$ cat config.mk
export PLATFORM = asap7
export DESIGN_NAME = decode_queue
export DESIGN_NICKNAME = d
export VERILOG_FILES = /design/src/rtl/decode_queue.sv
export SDC_FILE = /design/constraint.sdc
export NUM_CORES = 1
export LEC_CHECK = 0
export BUFFER_PORTS_ARGS = -buffer_cell BUFx4_ASAP7_75t_R
export CAP_MARGIN = 20
export CORE_MARGIN = 1.2
export CORE_UTILIZATION = 40
export CORNER = BC
export CTS_BUF_LIST = BUFx16f_ASAP7_75t_R
export CTS_CLUSTER_DIAMETER = 50
export DETAILED_ROUTE_END_ITERATION = 16
export GPL_ROUTABILITY_DRIVEN = 1
export HOLD_SLACK_MARGIN = 6.0
export SLEW_MARGIN = 0
export SYNTH_ARGS = -nofsm -noshare
export SYNTH_HDL_FRONTEND = slang
export SYNTH_SLANG_ARGS = --single-unit
$ cat constraint.sdc
# times in ps, capacitances in fF
create_clock -name clk -period 330 [get_ports clk]
set_input_delay 16.5 -clock clk [delete_from_list [all_inputs] [get_ports clk]]
set_output_delay 16.5 -clock clk [all_outputs]
set_load 1 [all_outputs]
$ cat src/rtl/decode_queue.sv
// decode_queue: registered RV32I decode stage feeding a circular FIFO.
//   Each accepted instruction is decoded into an rv32i_control_word. The word
//   is stored together with the PC, the raw instruction and an illegal flag.
//   The head entry is held in an output register, so there is no combinational
//   path from in_* to out_*.
// Optional build macro: DECODE_RV32M_EN. When it is defined, the queue accepts
//   the M extension (op_reg funct7=0000001) and adds the out_muldiv and
//   out_mdop ports.
// Ports:
//   clk, rst           clock; synchronous active-low reset
//   in_valid/in_ready  fetch handshake (in_ready = count < DEPTH)
//   in_instr, in_pc    raw instruction word and its PC
//   flush              discards every queued entry
//   out_valid/out_ready issue handshake on the head entry
//   out_ctrl, out_pc, out_instr, out_illegal   head entry contents
//   out_muldiv, out_mdop   (DECODE_RV32M_EN only) M-extension op and funct3
//   count              current occupancy
package decode_queue_pkg;
   typedef enum logic [6:0] {
      op_lui   = 7'b0110111, op_auipc = 7'b0010111, op_jal   = 7'b1101111,
      op_jalr  = 7'b1100111, op_br    = 7'b1100011, op_load  = 7'b0000011,
      op_store = 7'b0100011, op_imm   = 7'b0010011, op_reg   = 7'b0110011
   } rv32i_opcode_t;

   // add/sll/xor/srl/or/and sit at their funct3 codes. The slt/sltu slots (2, 3)
   // are free because those ops use the comparator, so they hold sra/sub.
   typedef enum logic [2:0] {
      alu_add = 3'd0, alu_sll = 3'd1, alu_sra = 3'd2, alu_sub = 3'd3,
      alu_xor = 3'd4, alu_srl = 3'd5, alu_or  = 3'd6, alu_and = 3'd7
   } alu_ops_t;

   typedef enum logic [2:0] {
      beq = 3'd0, bne = 3'd1, blt = 3'd4, bge = 3'd5, bltu = 3'd6, bgeu = 3'd7
   } branch_funct3_t;

   typedef enum logic       {alumux1_rs1 = 1'b0, alumux1_pc = 1'b1} alumux1_sel_t;
   typedef enum logic [2:0] {
      alumux2_i_imm = 3'd0, alumux2_u_imm = 3'd1, alumux2_b_imm = 3'd2,
      alumux2_s_imm = 3'd3, alumux2_j_imm = 3'd4, alumux2_rs2 = 3'd5
   } alumux2_sel_t;
   typedef enum logic       {cmpmux_rs2 = 1'b0, cmpmux_i_imm = 1'b1} cmpmux_sel_t;
   // pcmux_br means: take alu_out when the comparator reports br_en.
   typedef enum logic [1:0] {
      pcmux_pc_plus4 = 2'd0, pcmux_alu_out = 2'd1, pcmux_alu_mod2 = 2'd2, pcmux_br = 2'd3
   } pcmux_sel_t;
   typedef enum logic [3:0] {
      rfmux_alu_out = 4'd0, rfmux_br_en = 4'd1, rfmux_u_imm = 4'd2, rfmux_lw  = 4'd3,
      rfmux_pc_plus4 = 4'd4, rfmux_lb  = 4'd5, rfmux_lbu   = 4'd6, rfmux_lh  = 4'd7,
      rfmux_lhu = 4'd8
   } regfilemux_sel_t;

   typedef struct packed {
      rv32i_opcode_t   opcode;
      alu_ops_t        aluop;
      alumux1_sel_t    alumux1_sel;
      alumux2_sel_t    alumux2_sel;
      branch_funct3_t  cmpop;
      cmpmux_sel_t     cmpmux_sel;
      logic            use_cmp;
      pcmux_sel_t      pcmux_sel;
      regfilemux_sel_t regfilemux_sel;
      logic            regfile_wb;
      logic            rs1_read;
      logic            rs2_read;
      logic            d_read;
      logic            d_write;
      logic [3:0]      byte_enable;
   } rv32i_control_word;
endpackage

module decode_queue import decode_queue_pkg::*; #(
   parameter int DEPTH = 4,
   localparam int CNT_W = $clog2(DEPTH + 1)
) (
   input  logic              clk,
   input  logic              rst,
   input  logic              in_valid,
   output logic              in_ready,
   input  logic [31:0]       in_instr,
   input  logic [31:0]       in_pc,
   input  logic              flush,
   output logic              out_valid,
   input  logic              out_ready,
   output rv32i_control_word out_ctrl,
   output logic [31:0]       out_pc,
   output logic [31:0]       out_instr,
   output logic              out_illegal,
`ifdef DECODE_RV32M_EN
   output logic              out_muldiv,
   output logic [2:0]        out_mdop,
`endif
   output logic [CNT_W-1:0]  count
);
   localparam int PTR_W = $clog2(DEPTH);

   typedef struct packed {
      rv32i_control_word ctrl;
      logic [31:0]       pc;
      logic [31:0]       instr;
      logic              illegal;
`ifdef DECODE_RV32M_EN
      logic              muldiv;
      logic [2:0]        mdop;
`endif
   } entry_t;

   entry_t           mem [DEPTH];
   entry_t           head_q, dec;
   logic [PTR_W-1:0] head, tail, head_nxt;
   logic [CNT_W-1:0] count_nxt;
   logic             push, pop, bypass;
   logic [2:0]       funct3;
   logic [6:0]       funct7;

   assign funct3 = in_instr[14:12];
   assign funct7 = in_instr[31:25];

   // ---------------- decode ----------------
   // NOTE: every field gets a default first, so no path leaves a latch behind.
   always_comb begin
      dec                     = '0;
      dec.pc                  = in_pc;
      dec.instr               = in_instr;
      dec.ctrl.opcode         = rv32i_opcode_t'(in_instr[6:0]);
      dec.ctrl.aluop          = alu_ops_t'(funct3);
      dec.ctrl.cmpop          = branch_funct3_t'(funct3);
      dec.ctrl.alumux1_sel    = alumux1_rs1;
      dec.ctrl.alumux2_sel    = alumux2_i_imm;
      dec.ctrl.cmpmux_sel     = cmpmux_rs2;
      dec.ctrl.pcmux_sel      = pcmux_pc_plus4;
      dec.ctrl.regfilemux_sel = rfmux_alu_out;
      case (in_instr[6:0])
         op_auipc: begin
            dec.ctrl.alumux1_sel = alumux1_pc;
            dec.ctrl.alumux2_sel = alumux2_u_imm;
            dec.ctrl.regfile_wb  = 1'b1;
         end
         op_lui: begin
            dec.ctrl.regfilemux_sel = rfmux_u_imm;
            dec.ctrl.regfile_wb     = 1'b1;
         end
         op_jal: begin
            dec.ctrl.alumux1_sel    = alumux1_pc;
            dec.ctrl.alumux2_sel    = alumux2_j_imm;
            dec.ctrl.pcmux_sel      = pcmux_alu_out;
            dec.ctrl.regfilemux_sel = rfmux_pc_plus4;
            dec.ctrl.regfile_wb     = 1'b1;
         end
         op_jalr: begin
            dec.ctrl.pcmux_sel      = pcmux_alu_mod2;
            dec.ctrl.regfilemux_sel = rfmux_pc_plus4;
            dec.ctrl.regfile_wb     = 1'b1;
            dec.ctrl.rs1_read       = 1'b1;
         end
         op_br: begin
            dec.ctrl.alumux1_sel = alumux1_pc;
            dec.ctrl.alumux2_sel = alumux2_b_imm;
            dec.ctrl.pcmux_sel   = pcmux_br;
            dec.ctrl.use_cmp     = 1'b1;
            dec.ctrl.rs1_read    = 1'b1;
            dec.ctrl.rs2_read    = 1'b1;
         end
         op_load: begin
            dec.ctrl.d_read     = 1'b1;
            dec.ctrl.regfile_wb = 1'b1;
            dec.ctrl.rs1_read   = 1'b1;
            case (funct3)
               3'd0:    begin dec.ctrl.regfilemux_sel = rfmux_lb;  dec.ctrl.byte_enable = 4'b0001; end
               3'd1:    begin dec.ctrl.regfilemux_sel = rfmux_lh;  dec.ctrl.byte_enable = 4'b0011; end
               3'd2:    begin dec.ctrl.regfilemux_sel = rfmux_lw;  dec.ctrl.byte_enable = 4'b1111; end
               3'd4:    begin dec.ctrl.regfilemux_sel = rfmux_lbu; dec.ctrl.byte_enable = 4'b0001; end
               3'd5:    begin dec.ctrl.regfilemux_sel = rfmux_lhu; dec.ctrl.byte_enable = 4'b0011; end
               default: dec.illegal = 1'b1;
            endcase
         end
         op_store: begin
            dec.ctrl.alumux2_sel = alumux2_s_imm;
            dec.ctrl.d_write     = 1'b1;
            dec.ctrl.rs1_read    = 1'b1;
            dec.ctrl.rs2_read    = 1'b1;
            case (funct3)
               3'd0:    dec.ctrl.byte_enable = 4'b0001;
               3'd1:    dec.ctrl.byte_enable = 4'b0011;
               3'd2:    dec.ctrl.byte_enable = 4'b1111;
               default: dec.illegal = 1'b1;
            endcase
         end
         op_imm: begin
            dec.ctrl.regfile_wb = 1'b1;
            dec.ctrl.rs1_read   = 1'b1;
            case (funct3)
               3'd2: begin
                  dec.ctrl.cmpop = blt;  dec.ctrl.cmpmux_sel = cmpmux_i_imm;
                  dec.ctrl.regfilemux_sel = rfmux_br_en;
               end
               3'd3: begin
                  dec.ctrl.cmpop = bltu; dec.ctrl.cmpmux_sel = cmpmux_i_imm;
                  dec.ctrl.regfilemux_sel = rfmux_br_en;
               end
               3'd1: if (funct7 != 7'b0) dec.illegal = 1'b1;
               3'd5: begin
                  if (funct7 == 7'b0100000) dec.ctrl.aluop = alu_sra;
                  else if (funct7 != 7'b0)  dec.illegal = 1'b1;
               end
               default: ;
            endcase
         end
         op_reg: begin
            dec.ctrl.alumux2_sel = alumux2_rs2;
            dec.ctrl.regfile_wb  = 1'b1;
            dec.ctrl.rs1_read    = 1'b1;
            dec.ctrl.rs2_read    = 1'b1;
            if (funct7 == 7'b0000001) begin
`ifdef DECODE_RV32M_EN
               dec.ctrl.aluop = alu_add;
               dec.muldiv     = 1'b1;
               dec.mdop       = funct3;
`else
               dec.illegal = 1'b1;
`endif
            end else if (funct7 == 7'b0100000) begin
               if (funct3 == 3'd0)      dec.ctrl.aluop = alu_sub;
               else if (funct3 == 3'd5) dec.ctrl.aluop = alu_sra;
               else                     dec.illegal = 1'b1;
            end else if (funct7 != 7'b0) begin
               dec.illegal = 1'b1;
            end else if (funct3 == 3'd2) begin
               dec.ctrl.cmpop = blt;  dec.ctrl.regfilemux_sel = rfmux_br_en;
            end else if (funct3 == 3'd3) begin
               dec.ctrl.cmpop = bltu; dec.ctrl.regfilemux_sel = rfmux_br_en;
            end
         end
         default: dec.illegal = 1'b1;
      endcase
      // Illegal entries must not touch architectural state downstream.
      if (dec.illegal) begin
         dec.ctrl.regfile_wb = 1'b0;
         dec.ctrl.d_read     = 1'b0;
         dec.ctrl.d_write    = 1'b0;
         dec.ctrl.pcmux_sel  = pcmux_pc_plus4;
`ifdef DECODE_RV32M_EN
         dec.muldiv          = 1'b0;
`endif
      end
   end

   // ---------------- queue control ----------------
   assign in_ready  = (count != CNT_W'(DEPTH));
   assign out_valid = (count != '0);
   assign push      = in_valid && in_ready;
   assign pop       = out_valid && out_ready;
   assign head_nxt  = pop ? head + PTR_W'(1) : head;
   // The entry being pushed becomes the new head when the queue is empty after
   // this cycle's pop, so the head register takes it directly from decode.
   assign bypass    = push && (head_nxt == tail);

   always_comb begin
      count_nxt = count;
      case ({push, pop})
         2'b10:   count_nxt = count + CNT_W'(1);
         2'b01:   count_nxt = count - CNT_W'(1);
         default: ;
      endcase
   end

   // NOTE: storage carries no reset; count and the pointers alone decide which slots are live.
   always_ff @(posedge clk) begin
      if (push) mem[tail] <= dec;
   end

   // NOTE: state registers use non-blocking assignments so every flop sees pre-edge values.
   always_ff @(posedge clk) begin
      if (!rst) begin
         head   <= '0;
         tail   <= '0;
         count  <= '0;
         head_q <= '0;
      end else if (flush) begin
         head  <= '0;
         tail  <= '0;
         count <= '0;
      end else begin
         if (push) tail <= tail + PTR_W'(1);
         head  <= head_nxt;
         count <= count_nxt;
         // When the queue goes empty, the head register keeps the last head entry.
         if (count_nxt != '0) head_q <= bypass ? dec : mem[head_nxt];
      end
   end

   assign out_ctrl    = head_q.ctrl;
   assign out_pc      = head_q.pc;
   assign out_instr   = head_q.instr;
   assign out_illegal = head_q.illegal;
`ifdef DECODE_RV32M_EN
   assign out_muldiv  = head_q.muldiv;
   assign out_mdop    = head_q.mdop;
`endif
endmodule

==> results of run 1 <==
-- cells by family (layout without fill, tap and decap cells) --
group / count (synthesis) / in the layout / synth area share (%)
xor gates and xnor gates: 3 / 3 / 0.1543
and+or+nand+nor: 738 / 738 / 20.95
AOI/OAI and AO/OA: 761 / 761 / 28.61
DFF: 462 / 462 / 43.20
buffers and inverters: 341 / 661 / 7.079
-- state kept, by name, summed over array words and instances, names as in the netlist --
signal / count
count: 3
out_pc: 32
out_illegal: 1
out_ctrl: 32
mem: 364
head: 2
tail: 2
out_instr: 26
-- layout by cell type, fill, tap and decap left out, drive strengths merged, types with 102 or more instances in the layout --
master | Yosys | layout
OR3 | 102 | 102
DFFHQN | 462 | 462
INV | 113 | 130
BUF | 228 | 530
NOR2 | 268 | 268
AOI211 | 180 | 180
OA21 | 202 | 202
AO21 | 268 | 268
NAND2 | 120 | 120
AND3 | 195 | 195
-- power by group through the flow --
stage / Clock, mW / Combinational (mW) / Sequential (mW)
final: 1.52 / 1.23 / 2.89
after global routing: 1.59 / 1.29 / 2.90
after CTS: 1.53 / 1.23 / 2.89
after detailed placement: 0 / 1.11 / 2.95
after global placement: 0 / 1.10 / 2.94
after floorplan: 0 / 0.922 / 2.93
-- per-layer routing --
layer,vias up,wire (µm)
M6,0,0
M2,12890,3125
M1,8685,-
M4,151,662
M7,-,0
M3,1288,3770
M5,0,161
-- worst max-delay path, stage by stage (launching register included) --
cell	delay, ps
DFFHQNx1	55
AND3x4	31
OR3x4	39
BUFx6f	31
AND3x1	33
AOI211x1	11
OR3x1	16
AO32x1	18
-- final timing paths --
check	from	depth (start not counted)	end	slack (ps)
worst max-delay path	count[0]	7	out_ctrl[18]	37
worst min-delay path	in_instr[15]	5	mem[2][16]	11
worst max register to register	count[0]	7	out_ctrl[18]	37
worst min register to register	mem[1][88]	2	mem[1][88]	45
-- area by class of cell --
class	instances	share of cell area, %
Inverter	113	1.390
Timing Repair Buffer	504	12.62
Tap cell	256	2.087
Clock buffer	26	2.332
Clock inverter	18	0.3954
Multi-Input combinational cell	1502	43.52
Sequential cell	462	37.66
==> metrics.md, run 1 <==
| Metric | Value |
|---|---|
| Area of the multi-input gates | 155.7 µm² |
| Cell taking the most area after synthesis | DFFHQNx1 |
| CP Max Fanout | 103 |
| Rows | roughly 100 |
| Final core utilization | 46.61% |
| Placed cells | 2556 |
| Seq pwr share | 51.2% |
| Via/cell ratio | 7.990 |
| CTS Root Cell | BUFx16f |
| Synthesis Warnings | 1 |
| Ys flop type | DFFHQNx1 |
| M3 Use GR | 20.36% |
| RSZ-0062 raised after global routing | false |
| Mapped Area | approximately 310 µm² |
| Post-synth top area share | 43.20% |
| Tot GR Track Use | around a tenth |
| Post-route minimum period | 293.5 ps |
| Via count | ~23000 |
| Cell Int Power | roughly 4 mW |
| Worst setup EP type | flip-flop |
| Reg area | 134.7 µm² |
| Worst Hold Class | input port to flip-flop |
| Ranking of synthesized cells by area | DFFHQNx1, AOI211x1, AO21x1 |
| Largest net degree at the start of global routing | 116 |
| Outcome | finished, final reports clean |
| Antenna-violating nets left | 0 |
| Initial Utilization | 40.64% |
| Global-route wire length before repair | 11690 µm |
| Die Wd | 30.32 µm |
| Slew @ Worst Pin | 177.2 ps |
| Diode count | 0 |
| Fin. max-slew vios | 0 |
| Synthesized flop and latch total | 462 |
| DRC | 0 |
| VDD IR max | 0.007140 V |
| Initial DRC Count | ~420 |
| Hold_ws | 11.14 ps |
| Vias in the first global route | between 20000 and 25000 |
| M4 Use GR | 1.768% |
| Clock slew at reported path FFs | 16 ps |
| Crit Path Category | flip-flop to flip-flop |
| Grt peak-use layer | M2 |
| Post-place setup slack | 47.74 ps |
| Io pins | around 170 |
| Tot Pwr | roughly 5.6 mW |
| Commonest cells post-synth | DFFHQNx1, AO21x1, NOR2x1 |
| Core Area | 767.4 µm² |
| Clk sinks | 462 |
| Comb power frac | between 20% and 30% |
| F_max | 3408 MHz |
| Clock network fraction of total power | 27.0% |
| Hold violation count in the final report | 0 |
| Skew final | 7.398 ps |
| CTS H-tree lvls | 1 |
| Most frequent cell after synthesis | DFFHQNx1 |
| Startpoint types | flip-flop |
| Num CTS Buffers | 25 |
| Synth-to-Final Area Change | 14.70% |
| Seq/Total Area, Yosys | a little over two fifths |
| Chip height | 30.32 µm |
| Worst-Skew Late Latency | 65 ps |
| Max-Cap Viols | 0 |
| Period utilization | 88.93% |
| Post-DP HPWL | 4415 µm |
| Fin area | about 360 µm² |
| Fill count | 3743 |
| Post-CTS Setup Repair Bufs | 0 |
| Fin cells | 2881 |
| CTS tree | built |
| Count of cell types in the netlist | 37 |
| GPL Wtd Cong | between 0.5 and 0.6 |
| Sum of negative setup slack | 0 ps |
| Leakage Power | 213.0 nW |
| Cells after synthesis | 2305 |
| Resize count post-CTS | 0 |
| # hold bufs at CTS | between 200 and 300 |
| Cell Pwr Density | between 15000 and 20000 mW/mm² |
| Total grt overflow | 0 |
| Placed cell area | about 330 µm² |
| Sw Share | 27.29% |
| Final net count | 2677 |
| Final WL | 7720 µm |
| Post-synthesis average cell area | 0.1353 µm² |
| IO buf count | roughly 170 |
| M2 GRT Util | between 20% and 30% |
| Synth Net Count | 2374 |
| Max transition margin | 44.64% |
| Routed len/inst | approximately 2.7 µm |
| Longest Clk Path Bufs | 3 |
| Share of layout cells above drive strength 1 | between 30% and 40% |
| Final setup viols | 0 |
| CP Data Required Time | 382 ps |
| CP arrival | 345 ps |
| Die ar. | 919.4 µm² |
| Switching pwr | about 1.5 mW |
| Post-synth ARST share | 0% |
| Final WS setup | 36.54 ps |
| Pre-Repair DR Iteration Count | 4 |
(Power assumes the default switching activity.)
==> inputs of run 2 (changes only) <==
- SETUP_SLACK_MARGIN: default -> 50.0
==> run 2 against run 1 <==
Clock skew shrank 1.5 ps. Setup slack better by 10 ps. Final area up 0.16%. Highest routed layer unchanged. Count of clock-buffer cells in the layout unchanged. Die area unchanged. Register-to-register slack improved by 10 ps. Clock power about the same. Largest cell class unchanged. Sequential power hardly changed. Fmax is 3.6% higher. First-iteration DRC count is 12% higher. Core utilization up 0.076 points. Worst hold slack improved by 0.29 ps. Critical endpoint is now out_instr[6].
==> metrics.md, run 2 (same netlist as run 1, synthesis figures left out) <==
| Metric | Value |
|---|---|
| Crit path buffers/inverters | 1 (unchanged) |
| Cell Pwr Density | 15740 mW/mm² (about the same) |
| VDD IR max | 0.007136 V (about the same) |
| Fin area | 358.3 µm² (+0.16%) |
| Vias in the first global route | 21370 (unchanged) |
| Hold Startpoint | in_instr[23] |
| Post-route minimum period | 283.2 ps (-10.31 ps) |
| Leakage Power | 214.0 nW (+0.49%) |
| IO buf count | 172 (unchanged) |
| Chip height | 30.32 µm (unchanged) |
| CTS Root Cell | BUFx16f |
| Die Wd | 30.32 µm (unchanged) |
| Num CTS Buffers | 25 (unchanged) |
| Final setup viols | 0 (unchanged) |
| Placed cells | 2556 (unchanged) |
| Fin. max-slew vios | 0 (unchanged) |
| Outcome | finished, final reports clean |
| Via count | 22990 (-0.14%) |
| Fin cells | 2886 (+0.17%) |
| Via/cell ratio | 7.965 (-0.31%) |
| Fill count | 3747 (+0.11%) |
| RSZ-0062 raised after global routing | false |
| CP Data Required Time | 381 ps (about the same) |
| Global-route wire length before repair | 11690 µm (unchanged) |
| F_max | 3532 MHz (+3.6%) |
| CP arrival | 334 ps (-11 ps) |
| Hold_ws | 11.43 ps (+0.2892 ps) |
| Period utilization | 85.80% (-3.1 points) |
| CP startpoint | count[2] |
| Die ar. | 919.4 µm² (unchanged) |
| Rows | 102 (unchanged) |
| CP Max Fanout | 103 (unchanged) |
| Placed cell area | 327.5 µm² (unchanged) |
| Largest Register | mem |
| Worst path max stage delay | 49 ps (-6 ps) |
| Total grt overflow | 0 (unchanged) |
| Diode count | 0 (unchanged) |
| Skew final | 5.895 ps (-1.503 ps) |
| Startpoint types | flip-flop |
| DRC | 0 (unchanged) |
| Core Area | 767.4 µm² (unchanged) |
| Worst-Skew Late Latency | 62 ps (-3 ps) |
| Largest net degree at the start of global routing | 116 (unchanged) |
| Hold violation count in the final report | 0 (unchanged) |
| Top delay family on crit path | simple AND/OR/NAND/NOR gates |
| Routed len/inst | 2.678 µm (about the same) |
| Worst Hold Class | input port to flip-flop |
| Tot GR Track Use | 9.738% (unchanged) |
| Final net count | 2682 (+0.19%) |
| Share of layout cells above drive strength 1 | 30.57% (+0.28 points) |
| Max transition margin | 48.05% (+3.4 points) |
| Sum of negative setup slack | 0 ps (unchanged) |
| Critical-path cell list | AND3x4 -> OR3x4 -> BUFx10 -> AND3x1 -> AOI211x1 -> OR3x1 -> AO32x1 |
| CTS tree | built |
| Max-Cap Viols | 0 (unchanged) |
| Post-DP HPWL | 4415 µm (unchanged) |
| Max reg flops | 364 (unchanged) |
| Initial Utilization | 40.64% (unchanged) |
| Clock slew at reported path FFs | 16 ps (about the same) |
| R2r startpoint | count[2] |
| Longest Clk Path Bufs | 3 (unchanged) |
| Io pins | 173 (unchanged) |
| Slew @ Worst Pin | 166.2 ps (-10.92 ps) |
| Tot Pwr | 5.639 mW (about the same) |
| Crit-path slowest cell | DFFHQNx2 |
| R2R depth | 7 (unchanged) |
| Antenna-violating nets left | 0 (unchanged) |
| Pre-Repair DR Iteration Count | 4 (unchanged) |
| CTS H-tree lvls | 1 (unchanged) |
| Crit path depth | 7 (unchanged) |
| Synth-to-Final Area Change | 14.89% |
| Hold Crit Depth | 5 (unchanged) |
| Initial DRC Count | 472 (+12%) |
| FF-to-FF setup slack | 47 ps (+10 ps) |
| Final WL | 7730 µm (+0.13%) |
| Crit Path Category | flip-flop to flip-flop |
| GPL Wtd Cong | 0.5601 (unchanged) |
| Worst setup EP type | flip-flop |
| Most common cell after layout, fill and taps aside | DFFHQNx1 |
| Clk sinks | 462 (unchanged) |
| Most frequent cells in the layout | DFFHQNx1, BUFx2, AO21x1 |
## run 2: routing by layer
layer | vias to the layer above | track usage (%) | wire length, µm
M6 | 0 | 0 | 0
M7 | - | 0 | 0
M4 | 150 | 1.768 | 668
M1 | 8695 | - | -
M5 | 0 | 1.329 | 158
M3 | 1277 | 20.36 | 3781
M2 | 12860 | 23.67 | 3121
## run 2: repair_timing
item,CTS,global route
setup buffers,0,5
hold endpoints to repair,358,0
endpoints found under the setup margin,0,61
hold buffers,281,0
resized for setup,0,7
## run 2: path summary, 6_finish.rpt
| check | end |
|---|---|
| worst max-delay path | out_instr[6] |
| worst min-delay path | mem[2][24] |
| worst max register to register | out_instr[6] |
| worst min register to register | mem[1][88] |
## run 2: worst min-delay path, delay by kind of cell
family	cells	cell delay [ps]
AOI/OAI and AO/OA	1	16
buffers and inverters	4	55
## run 2: per-stage QoR
| step | utilization, % | worst slack (ps) |
|---|---|---|
| 2_1_floorplan | - | 83.67 |
| 5_1_grt | 46.69 | 50.72 |
| 3_3_place_gp | 42.67 | 51.28 |
| 4_1_cts | 46.61 | 50.46 |
| 6_report | 46.69 | 46.85 |
| 3_5_place_dp | 42.67 | 47.74 |
## run 2: cell type report
class / instances / area [µm²] / area share (%)
well taps: 256 / 7.465 / 2.084
repair buffers: 509 / 45.65 / 12.74
clock buffers: 26 / 8.340 / 2.328
flip-flops and latches: 462 / 134.8 / 37.61
inverters: 113 / 4.972 / 1.388
clock inverters: 18 / 1.414 / 0.3947
multi-input cells: 1502 / 155.7 / 43.45
## run 2: report_power, final
part	switching (mW)	total [mW]	internal, mW
Sequential	0.248	2.88	2.64
Clock	0.777	1.52	0.744
Combinational	0.516	1.23	0.718
Total	1.54	5.64	4.10
